[config.mk]
export PLATFORM = asap7
export DESIGN_NAME = sprite_ram_arb
export DESIGN_NICKNAME = d
export VERILOG_FILES = /design/src/rtl/sprite_ram_arb.sv
export SDC_FILE = /design/constraint.sdc
export NUM_CORES = 1
export LEC_CHECK = 0
export BUFFER_PORTS_ARGS = -buffer_cell BUFx2_ASAP7_75t_R
export CAP_MARGIN = 20
export CELL_PAD_IN_SITES_DETAIL_PLACEMENT = 1
export CELL_PAD_IN_SITES_GLOBAL_PLACEMENT = 2
export CORE_MARGIN = 1
export CORE_UTILIZATION = 23
export CORNER = TC
export DETAILED_ROUTE_END_ITERATION = 16
export HOLD_SLACK_MARGIN = 2.0
export PLACE_DENSITY_LB_ADDON = 0.1
export SKIP_LAST_GASP = 1
export SLEW_MARGIN = 30
export SYNTH_ARGS = -nofsm -noshare
export SYNTH_HDL_FRONTEND = slang
export SYNTH_SLANG_ARGS = --single-unit
[constraint.sdc]
# times in ps, capacitances in fF
create_clock -name clk_i -period 290 [get_ports clk_i]
set_input_delay 72.5 -clock clk_i [delete_from_list [all_inputs] [get_ports clk_i]]
set_output_delay 72.5 -clock clk_i [all_outputs]
set_load 10 [all_outputs]
[src/rtl/sprite_ram_arb.sv]
// sprite_ram_arb
//
// Shares one sprite RAM port between the video pixel fetch path and a host
// writer. Host writes are granted only during blanking: a limited number of
// writes (WR_PER_LINE) per horizontal blank, and an unlimited number during
// vertical blank. A write is accepted in the same cycle it is granted; when no
// write is granted the RAM port carries the video read address.
//
// Optional feature: define SPRITE_ARB_STATS_EN to build a saturating counter
// of host stall cycles that clears at each frame start. Without the macro,
// stall_cnt_o is tied to zero and no counter is built.
//
// Ports
//   clk_i        single clock
//   rst_i        synchronous, active-high reset
//   cen_i        video clock enable; all state advances only when high
//   vh_blank_i   {Vblank, Hblank}
//   vid_addr_i   video read address
//   vid_data_o   registered pixel data back to the video path
//   host_req_i   host write request, held until host_ack_o
//   host_addr_i  host write address
//   host_data_i  host write data
//   host_ack_o   one-cycle write-accepted strobe
//   ram_addr_o   RAM address (host address on grant, video address otherwise)
//   ram_data_o   RAM write data
//   ram_we_o     RAM write enable
//   ram_data_i   RAM read data, one cycle after the address
//   frame_o      one-cycle pulse after Vblank rises
//   stall_cnt_o  host stall statistic (zero unless SPRITE_ARB_STATS_EN)

module sprite_ram_arb #(
    parameter int WR_PER_LINE = 8,
    parameter int ADDR_W      = 15
) (
    input  logic              clk_i,
    input  logic              rst_i,
    input  logic              cen_i,
    input  logic [1:0]        vh_blank_i,
    input  logic [ADDR_W-1:0] vid_addr_i,
    output logic [3:0]        vid_data_o,
    input  logic              host_req_i,
    input  logic [ADDR_W-1:0] host_addr_i,
    input  logic [3:0]        host_data_i,
    output logic              host_ack_o,
    output logic [ADDR_W-1:0] ram_addr_o,
    output logic [3:0]        ram_data_o,
    output logic              ram_we_o,
    input  logic [3:0]        ram_data_i,
    output logic              frame_o,
    output logic [15:0]       stall_cnt_o
);

    localparam logic [7:0] BUDGET_INIT = 8'(WR_PER_LINE);

    typedef enum logic [1:0] {
        S_VIDEO  = 2'd0,
        S_HBLANK = 2'd1,
        S_LOCK   = 2'd2,
        S_VBLANK = 2'd3
    } state_t;

    state_t     state_q, state_d;
    logic [7:0] budget_q, budget_d;
    logic       prev_vb_q;
    logic       prev_rd_q;
    logic       frame_q, frame_d;
    logic [3:0] vid_data_q;

    logic vblank;
    logic hblank;
    logic grant;

    assign vblank = vh_blank_i[1];
    assign hblank = vh_blank_i[0];

    // Grant looks at the live blank bits as well as the state, so a blank bit
    // dropping in the same cycle as a request never lets a write through into
    // active video.
    assign grant = cen_i & ~rst_i & host_req_i
                 & ((state_q == S_HBLANK) | (state_q == S_VBLANK))
                 & (vh_blank_i != 2'b00);

    assign ram_we_o   = grant;
    assign host_ack_o = grant;
    assign ram_addr_o = grant ? host_addr_i : vid_addr_i;
    assign ram_data_o = grant ? host_data_i : 4'h0;

    assign frame_d = vblank & ~prev_vb_q;

    always_comb begin
        state_d  = state_q;
        budget_d = budget_q;
        if (cen_i) begin
            // Every Hblank grant consumes budget, even one that coincides
            // with the move into Vblank.
            if ((state_q == S_HBLANK) && grant) begin
                budget_d = budget_q - 8'd1;
            end
            case (state_q)
                S_VIDEO: begin
                    if (vblank) begin
                        state_d = S_VBLANK;
                    end else if (hblank) begin
                        state_d  = S_HBLANK;
                        budget_d = BUDGET_INIT;
                    end
                end
                S_HBLANK: begin
                    if (vblank) begin
                        state_d = S_VBLANK;
                    end else if (!hblank) begin
                        state_d = S_VIDEO;
                    end else if (grant && (budget_q == 8'd1)) begin
                        state_d = S_LOCK;
                    end
                end
                S_LOCK: begin
                    if (vblank) begin
                        state_d = S_VBLANK;
                    end else if (!hblank) begin
                        state_d = S_VIDEO;
                    end
                end
                S_VBLANK: begin
                    if (!vblank) begin
                        if (hblank) begin
                            state_d  = S_HBLANK;
                            budget_d = BUDGET_INIT;
                        end else begin
                            state_d = S_VIDEO;
                        end
                    end
                end
                default: state_d = S_VIDEO;
            endcase
        end
    end

    always_ff @(posedge clk_i) begin
        if (rst_i) begin
            state_q    <= S_VIDEO;
            budget_q   <= 8'd0;
            prev_vb_q  <= 1'b0;
            prev_rd_q  <= 1'b0;
            frame_q    <= 1'b0;
            vid_data_q <= 4'h0;
        end else if (cen_i) begin
            state_q   <= state_d;
            budget_q  <= budget_d;
            prev_vb_q <= vblank;
            frame_q   <= frame_d;
            // RAM data now on ram_data_i belongs to the previous enabled
            // cycle; only take it if that cycle was a video read.
            if (prev_rd_q) begin
                vid_data_q <= ram_data_i;
            end
            prev_rd_q <= ~grant;
        end
    end

    assign vid_data_o = vid_data_q;
    assign frame_o    = frame_q;

`ifdef SPRITE_ARB_STATS_EN
    logic [15:0] stall_cnt_q, stall_cnt_d;

    // Clears on the same edge that raises frame_o, so the count reads zero
    // while frame_o is high.
    always_comb begin
        stall_cnt_d = stall_cnt_q;
        if (frame_d) begin
            stall_cnt_d = 16'h0000;
        end else if (host_req_i && !grant && (stall_cnt_q != 16'hFFFF)) begin
            stall_cnt_d = stall_cnt_q + 16'h0001;
        end
    end

    always_ff @(posedge clk_i) begin
        if (rst_i) begin
            stall_cnt_q <= 16'h0000;
        end else if (cen_i) begin
            stall_cnt_q <= stall_cnt_d;
        end
    end

    assign stall_cnt_o = stall_cnt_q;
`else
    assign stall_cnt_o = 16'h0000;
`endif

endmodule

==> flow_summary.ini, run 1 <==
[cts]
htreeDepth = 1
clk_latency_ps = 45
holdBufCountCts = 0
cts.clk_slew.worst_paths_ps = 31
cts_buffers = 3
cts.sinks = 17
cts_root_buffer = BUFx2
cts_tree = done
ctsLongestPathBuffers = 2

[sta]
layout_setup_ws_ps = -50.8
final.setup.tns_ps = -987
rsz0062_at_grt = true
worst-slew-pin-transition_ps = 59.8
finalClockSkew_ps = 2.94
whs_ps = 54.7
setup_viol = 21
fin_crit_ps = 341
fmax_mhz = 2930
finalCritPeriodShare_pct = 118
finalHoldViolCount = 0
relSlewSlack_pct = 81.3
slew_violations = 0

[power]
cellPowerDensity_mw_per_mm2 = 7310
power_frac_seq_pct = 37.2
power_w = 0.000202
p_int_w = 0.000122
p_leak_nw = 29.0
switching_power_w = 0.0000800
p_clk_share_pct = 18.3
ir_drop_mv = 1.65
p_sw_share_pct = 39.5
combPwrFrac_pct = 44.5

[layout]
layout.nets = 283
multiInputGateArea_sq_um = 11.2
fillerInstances = 511
layout-drive-gt1-share_pct = 60.9
register_area_sq_um = 4.96
area_growth_pct = 46.0
final_common_cell = BUFx2
final_cell_mix = BUFx2 (52), BUFx6f (20), INVx1 (17), DFFHQNx1 (17), TIELOx1 (16)
diodes = 0

[drt]
via_per_inst = 5.25
first_pass_iters = 2
wirelength_microns = 521
wl_per_cell_microns = 1.71
highest_layer = M5
wl_m2_microns = 218
m3_length_microns = 220
m4WireLength_microns = 55
postRouteAntennaNets = 0
drtIter0Drc = 16
drc = 0
vias = 1596

[die]
coreArea_sq_um = 80.4
die_x_microns = 11.1
io_pins = 86
rows = 33
initial_core_util_pct = 23.6
dieArea_sq_um = 123
die_y_microns = 11.1

[global_route]
grt-ovfl-total = 0
grt_pass1_vias = 1735
grtUsageTotal_pct = 5.29
grt_max_degree = 14
grt_pass1_wl_microns = 829

[yosys]
ys_seq_elements = 17
synth_cells = 163
synth_area_sq_um = 18.9
syn_area_per_cell_sq_um = 0.116
ys_warn_count = 1
synth_cell_types = 29
yosysSeqAreaShare_pct = 26.2

[setup_path]
worstPathRequired_ps = 218
endpoint_kind = output port
cp_max_fo = 5
start_kind = register
crit_type = reg2out
critPathArrivalTime_ps = 268

[placement]
port-buffer-count = 69
dp_slack_ps = -54.2
dpl.hpwl_microns = 408
gp_congestion = 0.496

[run]
drv_cap = 0

[status]
violations = negative setup slack
outcome = finished, violations left

[worst_hold_path]
hold_path.class = in2reg
## layer usage
metal,vias to the layer above,global-route usage [%]
M6,0,0
M5,0,2.35
M7,-,0
M4,33,1.87
M1,668,-
M2,802,12.0
M3,93,9.74
## registers in the layout, indices dropped and copies added, names as in the netlist
register    flops
budget_q        8
frame_o         1
prev_rd_q       1
prev_vb_q       1
state_q         2
vid_data_o      4
## timing repair
action | in CTS | in global routing
gates resized for setup | 68 | 0
pin swaps | 10 | 8
setup buffers | 3 | 0
endpoints found under the setup margin | 21 | 21
cloned | 3 | 0
## Yosys cell counts
master / number / area share (%)
OR3x1: 5 / 2.3
BUFx3: 2 / 0.92
BUFx2: 18 / 6.9
NOR3x1: 1 / 0.85
AO21x1: 10 / 4.6
OA22x2: 1 / 0.77
BUFx12f: 2 / 2.8
AND2x4: 5 / 3.8
AND3x1: 5 / 2.3
OR4x1: 2 / 1.1
INVx1: 17 / 3.9
NAND2x1: 4 / 1.8
AND4x1: 3 / 1.6
AOI21x1: 3 / 1.8
AND3x2: 1 / 0.54
XNOR2x2: 2 / 1.7
OR5x1: 2 / 1.2
AO31x2: 2 / 2.5
AO21x2: 15 / 8.1
INVx8: 1 / 0.77
AND5x1: 3 / 1.8
OA211x2: 6 / 3.7
DFFHQNx1: 17 / 26
TIELOx1: 1 / 0.23
NOR2x1: 6 / 2.8
OR2x2: 2 / 0.92
OA21x2: 7 / 3.8
AND2x2: 17 / 7.9
BUFx6f: 3 / 2.3
## per-stage QoR
step | cell area [sq um] | instances | util [%]
after floorplan | 20.3 | 178 | -
after global placement | 25.2 | 294 | 31.4
after detailed placement | 25.2 | 294 | 31.4
after CTS | 27.7 | 304 | 34.4
after global routing | 27.7 | 304 | 34.4
final | 27.7 | 304 | 34.4
## path summary, 6_finish.rpt
kind                                                   end                     from  slack [ps]  cells after the start
worst min-delay path            vid_data_o[2]$_SDFFE_PP0P_            ram_data_i[2]          55                      2
worst max register to register    budget_q[4]$_SDFFE_PP0P_  state_q[0]$_SDFFE_PP0P_          47                      7
worst max-delay path                        ram_addr_o[13]  state_q[0]$_SDFFE_PP0P_         -51                      7
worst min register to register      prev_vb_q$_SDFFE_PP0P_   prev_vb_q$_SDFFE_PP0P_          67                      2
## layout make-up
type                       count  share of cell area, %
multi-input combinational    102                   40.5
timing repair buffer          78                   26.8
sequential                    17                   17.9
tap                           66                   6.96
inverter                      18                   3.22
tie                           16                   2.53
clock buffer                   4                   1.05
timing repair inverter         3                   1.05
## worst max-delay path: stages (launching register included)
cell      delay [ps]
DFFHQNx1          57
OR2x2             28
OR3x2             37
BUFx6f            27
INVx6             13
AND2x4            19
AO21x2            16
BUFx6f            22
## kinds of logic after synthesis
family	Yosys count	share of synthesized area, %
flip-flops	17	26.2
XOR/XNOR	2	1.69
AND/OR/NAND/NOR	56	29.0
buffers and inverters	43	17.6
other	1	0.231
AO/OA/AOI/OAI	44	25.3
## power by group through the flow
stage | Clock [W] | Sequential (W) | Combinational, W
floorplan | 0 | 0.0000781 | 0.0000680
global placement | 0 | 0.0000783 | 0.0000825
detailed placement | 0 | 0.0000783 | 0.0000823
CTS | 0.0000374 | 0.0000753 | 0.0000902
global route | 0.0000394 | 0.0000756 | 0.0000932
finish | 0.0000370 | 0.0000753 | 0.0000899
No activity file was read; power rests on OpenSTA's default activity.
==> inputs of run 2 (changes only) <==
Settings changed: CORE_UTILIZATION 23 to 25.
Clock period 290 ps to 380 ps, I/O delays scaled along.
==> run 2 against run 1 <==
The flow now finishes without violations. Count of clock-buffer cells in the layout stayed put. Sequential cell count stayed put. First-iteration DRC count is 130% higher. Highest routed layer unchanged.
==> flow_summary.ini, run 2 (synthesized netlist as in run 1, its figures left out) <==
[layout]
multiInputGateArea_sq_um = 10.6
layout-drive-gt1-share_pct = 60.1
area_growth_pct = 33.3
stdcell_area_sq_um = 25.3
fillerInstances = 472
largest_reg_flops = 8
final_core_util_pct = 34.9
final_cells = 295
final_common_cell = BUFx2
diodes = 0
register_area_sq_um = 4.96
regMostFlops = budget_q
layout.nets = 278
final_cell_mix = BUFx2 (57), BUFx3 (21), INVx1 (17), AND2x2 (17), DFFHQNx1 (17)

[global_route]
grt_pass1_vias = 1796
grtUsageTotal_pct = 5.65
grt_max_degree = 19
grt-ovfl-total = 0
grt_pass1_wl_microns = 813

[sta]
whs_ps = 67.2
finalHoldViolCount = 0
rsz0062_at_grt = false
fmax_mhz = 2690
worst-slew-pin-transition_ps = 62.4
setup_viol = 0
slew_violations = 0
relSlewSlack_pct = 80.5
finalCritPeriodShare_pct = 98.0
fin_crit_ps = 372
finalClockSkew_ps = 3.15

[placement]
place_area_sq_um = 24.7
gp_congestion = 0.515
post-place-cells = 291
dpl.hpwl_microns = 460
port-buffer-count = 69

[die]
dieArea_sq_um = 115
die_x_microns = 10.7
rows = 31
initial_core_util_pct = 26.2
die_y_microns = 10.7
io_pins = 86
coreArea_sq_um = 72.3

[cts]
ctsLongestPathBuffers = 2
cts_tree = done
postCtsSetupBuffers = 0
cts_root_buffer = BUFx2
cts.sinks = 17
cts.clk_slew.worst_paths_ps = 31
htreeDepth = 1
holdBufCountCts = 0
cts_buffers = 3
clk_latency_ps = 45

[setup_path]
path_cells = BUFx2 > OR2x2 > OR3x2 > INVx8 > AND2x4 > AO21x2 > BUFx2
r2r_setup_slack_ps = 135
start_kind = primary input
crit_path_max_incr_delay_ps = 46
cp_max_fo = 17
crit_slowest_cell = OR3x2
r2r_cells = 4
worstReg2RegStart = state_q[1]$_SDFFE_PP0P_
endpoint_kind = output port
critPathArrivalTime_ps = 277
worstPathRequired_ps = 285
r2r_end = budget_q[3]$_SDFFE_PP0P_
path_buf_inv = 3
crit_type = in2out
cp_top_family = simple AND/OR/NAND/NOR gates
crit_top_cell = BUFx2

[drt]
drtIter0Drc = 36
wl_per_cell_microns = 1.80
wirelength_microns = 532
via_per_inst = 5.57
first_pass_iters = 2
postRouteAntennaNets = 0
drc = 0
vias = 1644

[worst_hold_path]
hold_path.class = reg2reg
worstHoldStart = prev_vb_q$_SDFFE_PP0P_
hold_path_end = prev_vb_q$_SDFFE_PP0P_
hold_depth = 2

[power]
power_w = 0.000149
p_leak_nw = 24.0
ir_drop_mv = 1.45
cellPowerDensity_mw_per_mm2 = 5910

[run]
drv_cap = 0

[status]
outcome = complete, no violations
==> run 2: cell types whose count changed in the layout (fill, tap and decap cells not counted), sizes merged <==
cell	change
INV	-3
BUF	-2
==> run 2: how the worst max path moves through the flow <==
stage | end | depth (start not counted) | from
after floorplan | ram_addr_o[10] | 8 | rst_i
after global placement | ram_addr_o[1] | 6 | rst_i
after detailed placement | ram_addr_o[0] | 6 | rst_i
after CTS | ram_data_o[2] | 7 | rst_i
after global routing | ram_addr_o[13] | 6 | state_q[0]$_SDFFE_PP0P_
final | ram_addr_o[9] | 7 | rst_i
==> run 2: cell type report <==
cell class	instances	area share (%)
inverters	18	3.52
multi-input cells	102	42.0
tie cells	16	2.77
flip-flops and latches	17	19.6
clock buffers	4	1.15
repair buffers	76	23.7
well taps	62	7.16
==> run 2: repair_timing <==
item,4_1_cts,5_1_grt
setup endpoints to repair,19,16
cloned,0,0
resized for setup,3,16
hold endpoints to repair,0,0
==> run 2: per-layer routing <==
| metal | wire length [microns] | part of all wire, % | global-route usage [%] | vias to the layer above |
|---|---|---|---|---|
| M3 | 246 | 46 | 11.8 | 97 |
| M7 | 0 | 0 | 0 | - |
| M2 | 175 | 33 | 10.1 | 823 |
| M1 | - | - | - | 658 |
| M6 | 0 | 0 | 0 | 0 |
| M4 | 45 | 8.5 | 2.34 | 66 |
| M5 | 65 | 12 | 3.34 | 0 |
==> run 2: per-stage QoR <==
step	setup WS, ps	TNS (ps)
global placement	-7.38	-106
CTS	3.27	0
global route	0.520	0
finish	7.74	0
floorplan	10.1	0
detailed placement	-10.1	-138
==> run 2: power breakdown <==
part	internal, W	switching (W)	leakage, nW
Combinational	0.0000229	0.0000407	19.9
Sequential	0.0000558	0.00000180	3.79
Clock	0.0000108	0.0000173	0.273
==> run 2: worst min-delay path, stage by stage (launching register included) <==
cell      delay [ps]
DFFHQNx1          56
AO21x1            22
AOI21x1            8
==> inputs of run 3 (changes only) <==
--- a/config.mk
+++ b/config.mk
@@ -17,4 +17,3 @@
 export PLACE_DENSITY_LB_ADDON = 0.1
-export SKIP_LAST_GASP = 1
-export SLEW_MARGIN = 30
+export SLEW_MARGIN = 0
 export SYNTH_ARGS = -nofsm -noshare
==> constraint.sdc (replaced) <==
# times in ps, capacitances in fF
create_clock -name clk_i -period 380 [get_ports clk_i]
set_input_delay 76 -clock clk_i [delete_from_list [all_inputs] [get_ports clk_i]]
set_output_delay 76 -clock clk_i [all_outputs]
set_load 10 [all_outputs]
==> run 3 against run 2 <==
Critical endpoint unchanged. Setup slack better by 7.2 ps. Register-to-register slack about the same. Critical path depth is 2 lower. Maximum frequency increased by 2.0%. Sequential share of layout area grew 0.50 points. Non-clock buffer count shrank 3. Routed wire length is 4.9% lower. Largest power group unchanged. Worst hold slack worse by 8.1 ps. Clock power decreased by 3%.
==> flow_summary.ini, run 3 (synthesized netlist as in run 1, its figures left out) <==
[status]
outcome = complete, no violations

[global_route]
grt-ovfl-total = 0
grtUsageTotal_pct = 5.38
grt_max_degree = 22
grt_pass1_wl_microns = 766
grt_pass1_vias = 1654

[cts]
postCtsSetupBuffers = 0
cts.clk_slew.worst_paths_ps = 29
cts_tree = done
post_cts_resized = 0
ctsLongestPathBuffers = 2
clk_latency_ps = 45
cts_buffers = 3
cts.sinks = 17
htreeDepth = 1
cts_root_buffer = BUFx2
holdBufCountCts = 0

[drt]
m4WireLength_microns = 56
first_pass_iters = 2
wirelength_microns = 506
m3_length_microns = 220
drtIter0Drc = 26
postRouteAntennaNets = 0
drc = 0
wl_m2_microns = 159
vias = 1607
via_per_inst = 5.50
wl_per_cell_microns = 1.73

[layout]
final_common_cell = BUFx2
final_cell_mix = BUFx2 (73), INVx1 (17), AND2x2 (17), DFFHQNx1 (17), TIELOx1 (16)
area_growth_pct = 30.0
regMostFlops = budget_q
register_area_sq_um = 4.96
layout-drive-gt1-share_pct = 59.1
final_cells = 292
multiInputGateArea_sq_um = 10.6
fillerInstances = 479
largest_reg_flops = 8
final_core_util_pct = 34.1
diodes = 0
layout.nets = 275

[power]
power_w = 0.000147
p_leak_nw = 22.5
ir_drop_mv = 1.14
cellPowerDensity_mw_per_mm2 = 5950

[die]
die_x_microns = 10.7
rows = 31
die_y_microns = 10.7
dieArea_sq_um = 115
coreArea_sq_um = 72.3
initial_core_util_pct = 26.2
io_pins = 86

[setup_path]
worstReg2RegStart = state_q[1]$_SDFFE_PP0P_
cp_max_fo = 18
r2r_end = budget_q[3]$_SDFFE_PP0P_
r2r_setup_slack_ps = 134
crit_path_max_incr_delay_ps = 57
crit_slowest_cell = DFFHQNx1
path_cells = OR2x2 > OR3x1 > BUFx3 > AO21x2 > BUFx2
worstPathRequired_ps = 304
start_kind = register
crit_type = reg2out
r2r_cells = 4
critPathArrivalTime_ps = 289
endpoint_kind = output port
path_buf_inv = 2
cp_top_family = buffers and inverters

[worst_hold_path]
hold_path_end = vid_data_o[3]$_SDFFE_PP0P_
worstHoldStart = ram_data_i[3]
hold_depth = 2
hold_path.class = in2reg

[sta]
finalCritPeriodShare_pct = 96.1
finalHoldViolCount = 0
fin_crit_ps = 365
final.setup.tns_ps = 0
finalClockSkew_ps = 3.38
relSlewSlack_pct = 80.1
setup_viol = 0
worst-slew-pin-transition_ps = 63.8
layout_setup_ws_ps = 14.9
fmax_mhz = 2740
rsz0062_at_grt = false
slew_violations = 0

[run]
drv_cap = 0

[placement]
post-place-cells = 288
dpl.hpwl_microns = 443
dp_slack_ps = 25.2
gp_congestion = 0.517
port-buffer-count = 69
==> run 3: power breakdown <==
group          leakage, nW  switching (W)  internal (W)
registers             3.79     0.00000177     0.0000558
logic                 18.4      0.0000403     0.0000213
clock network        0.273      0.0000166     0.0000107
==> run 3: layout make-up <==
type | count | share of cell area (%)
Inverter | 18 | 3.61
Timing Repair Buffer | 73 | 21.8
Clock buffer | 4 | 1.18
Multi-Input combinational cell | 102 | 43.0
Tap cell | 62 | 7.34
Sequential cell | 17 | 20.1
Tie cell | 16 | 2.84
==> run 3: worst max-delay path by stage <==
stage / from / end / slack, ps / cells past startpoint
final: state_q[0]$_SDFFE_PP0P_ / ram_addr_o[9] / 15 / 5
after global routing: state_q[0]$_SDFFE_PP0P_ / ram_addr_o[3] / 5 / 5
after floorplan: rst_i / ram_addr_o[10] / 48 / 8
after global placement: vh_blank_i[1] / ram_addr_o[4] / 27 / 6
after detailed placement: vh_blank_i[0] / ram_addr_o[10] / 25 / 6
after CTS: state_q[0]$_SDFFE_PP0P_ / ram_addr_o[10] / 12 / 5
==> run 3: worst reg2reg max path, stage by stage (launching register included) <==
cell      delay (ps)
DFFHQNx1          81
AND3x1            52
AND5x1            50
XNOR2x2           38
OA21x2            23
==> run 3: through the flow <==
| stage | cell area, sq um | hold WS (ps) |
|---|---|---|
| global route | 24.6 | 55.7 |
| CTS | 24.6 | 57.6 |
| floorplan | 19.6 | 64.1 |
| detailed placement | 24.3 | 67.1 |
| finish | 24.6 | 59.1 |
| global placement | 24.3 | 65.7 |
==> run 3: routing by layer <==
layer,part of all wire (%),global-route usage (%),vias to the layer above
M7,0,0,-
M2,31,9.38,786
M5,14,3.49,0
M4,11,2.92,66
M3,43,10.7,103
M1,-,-,652
M6,0,0,0
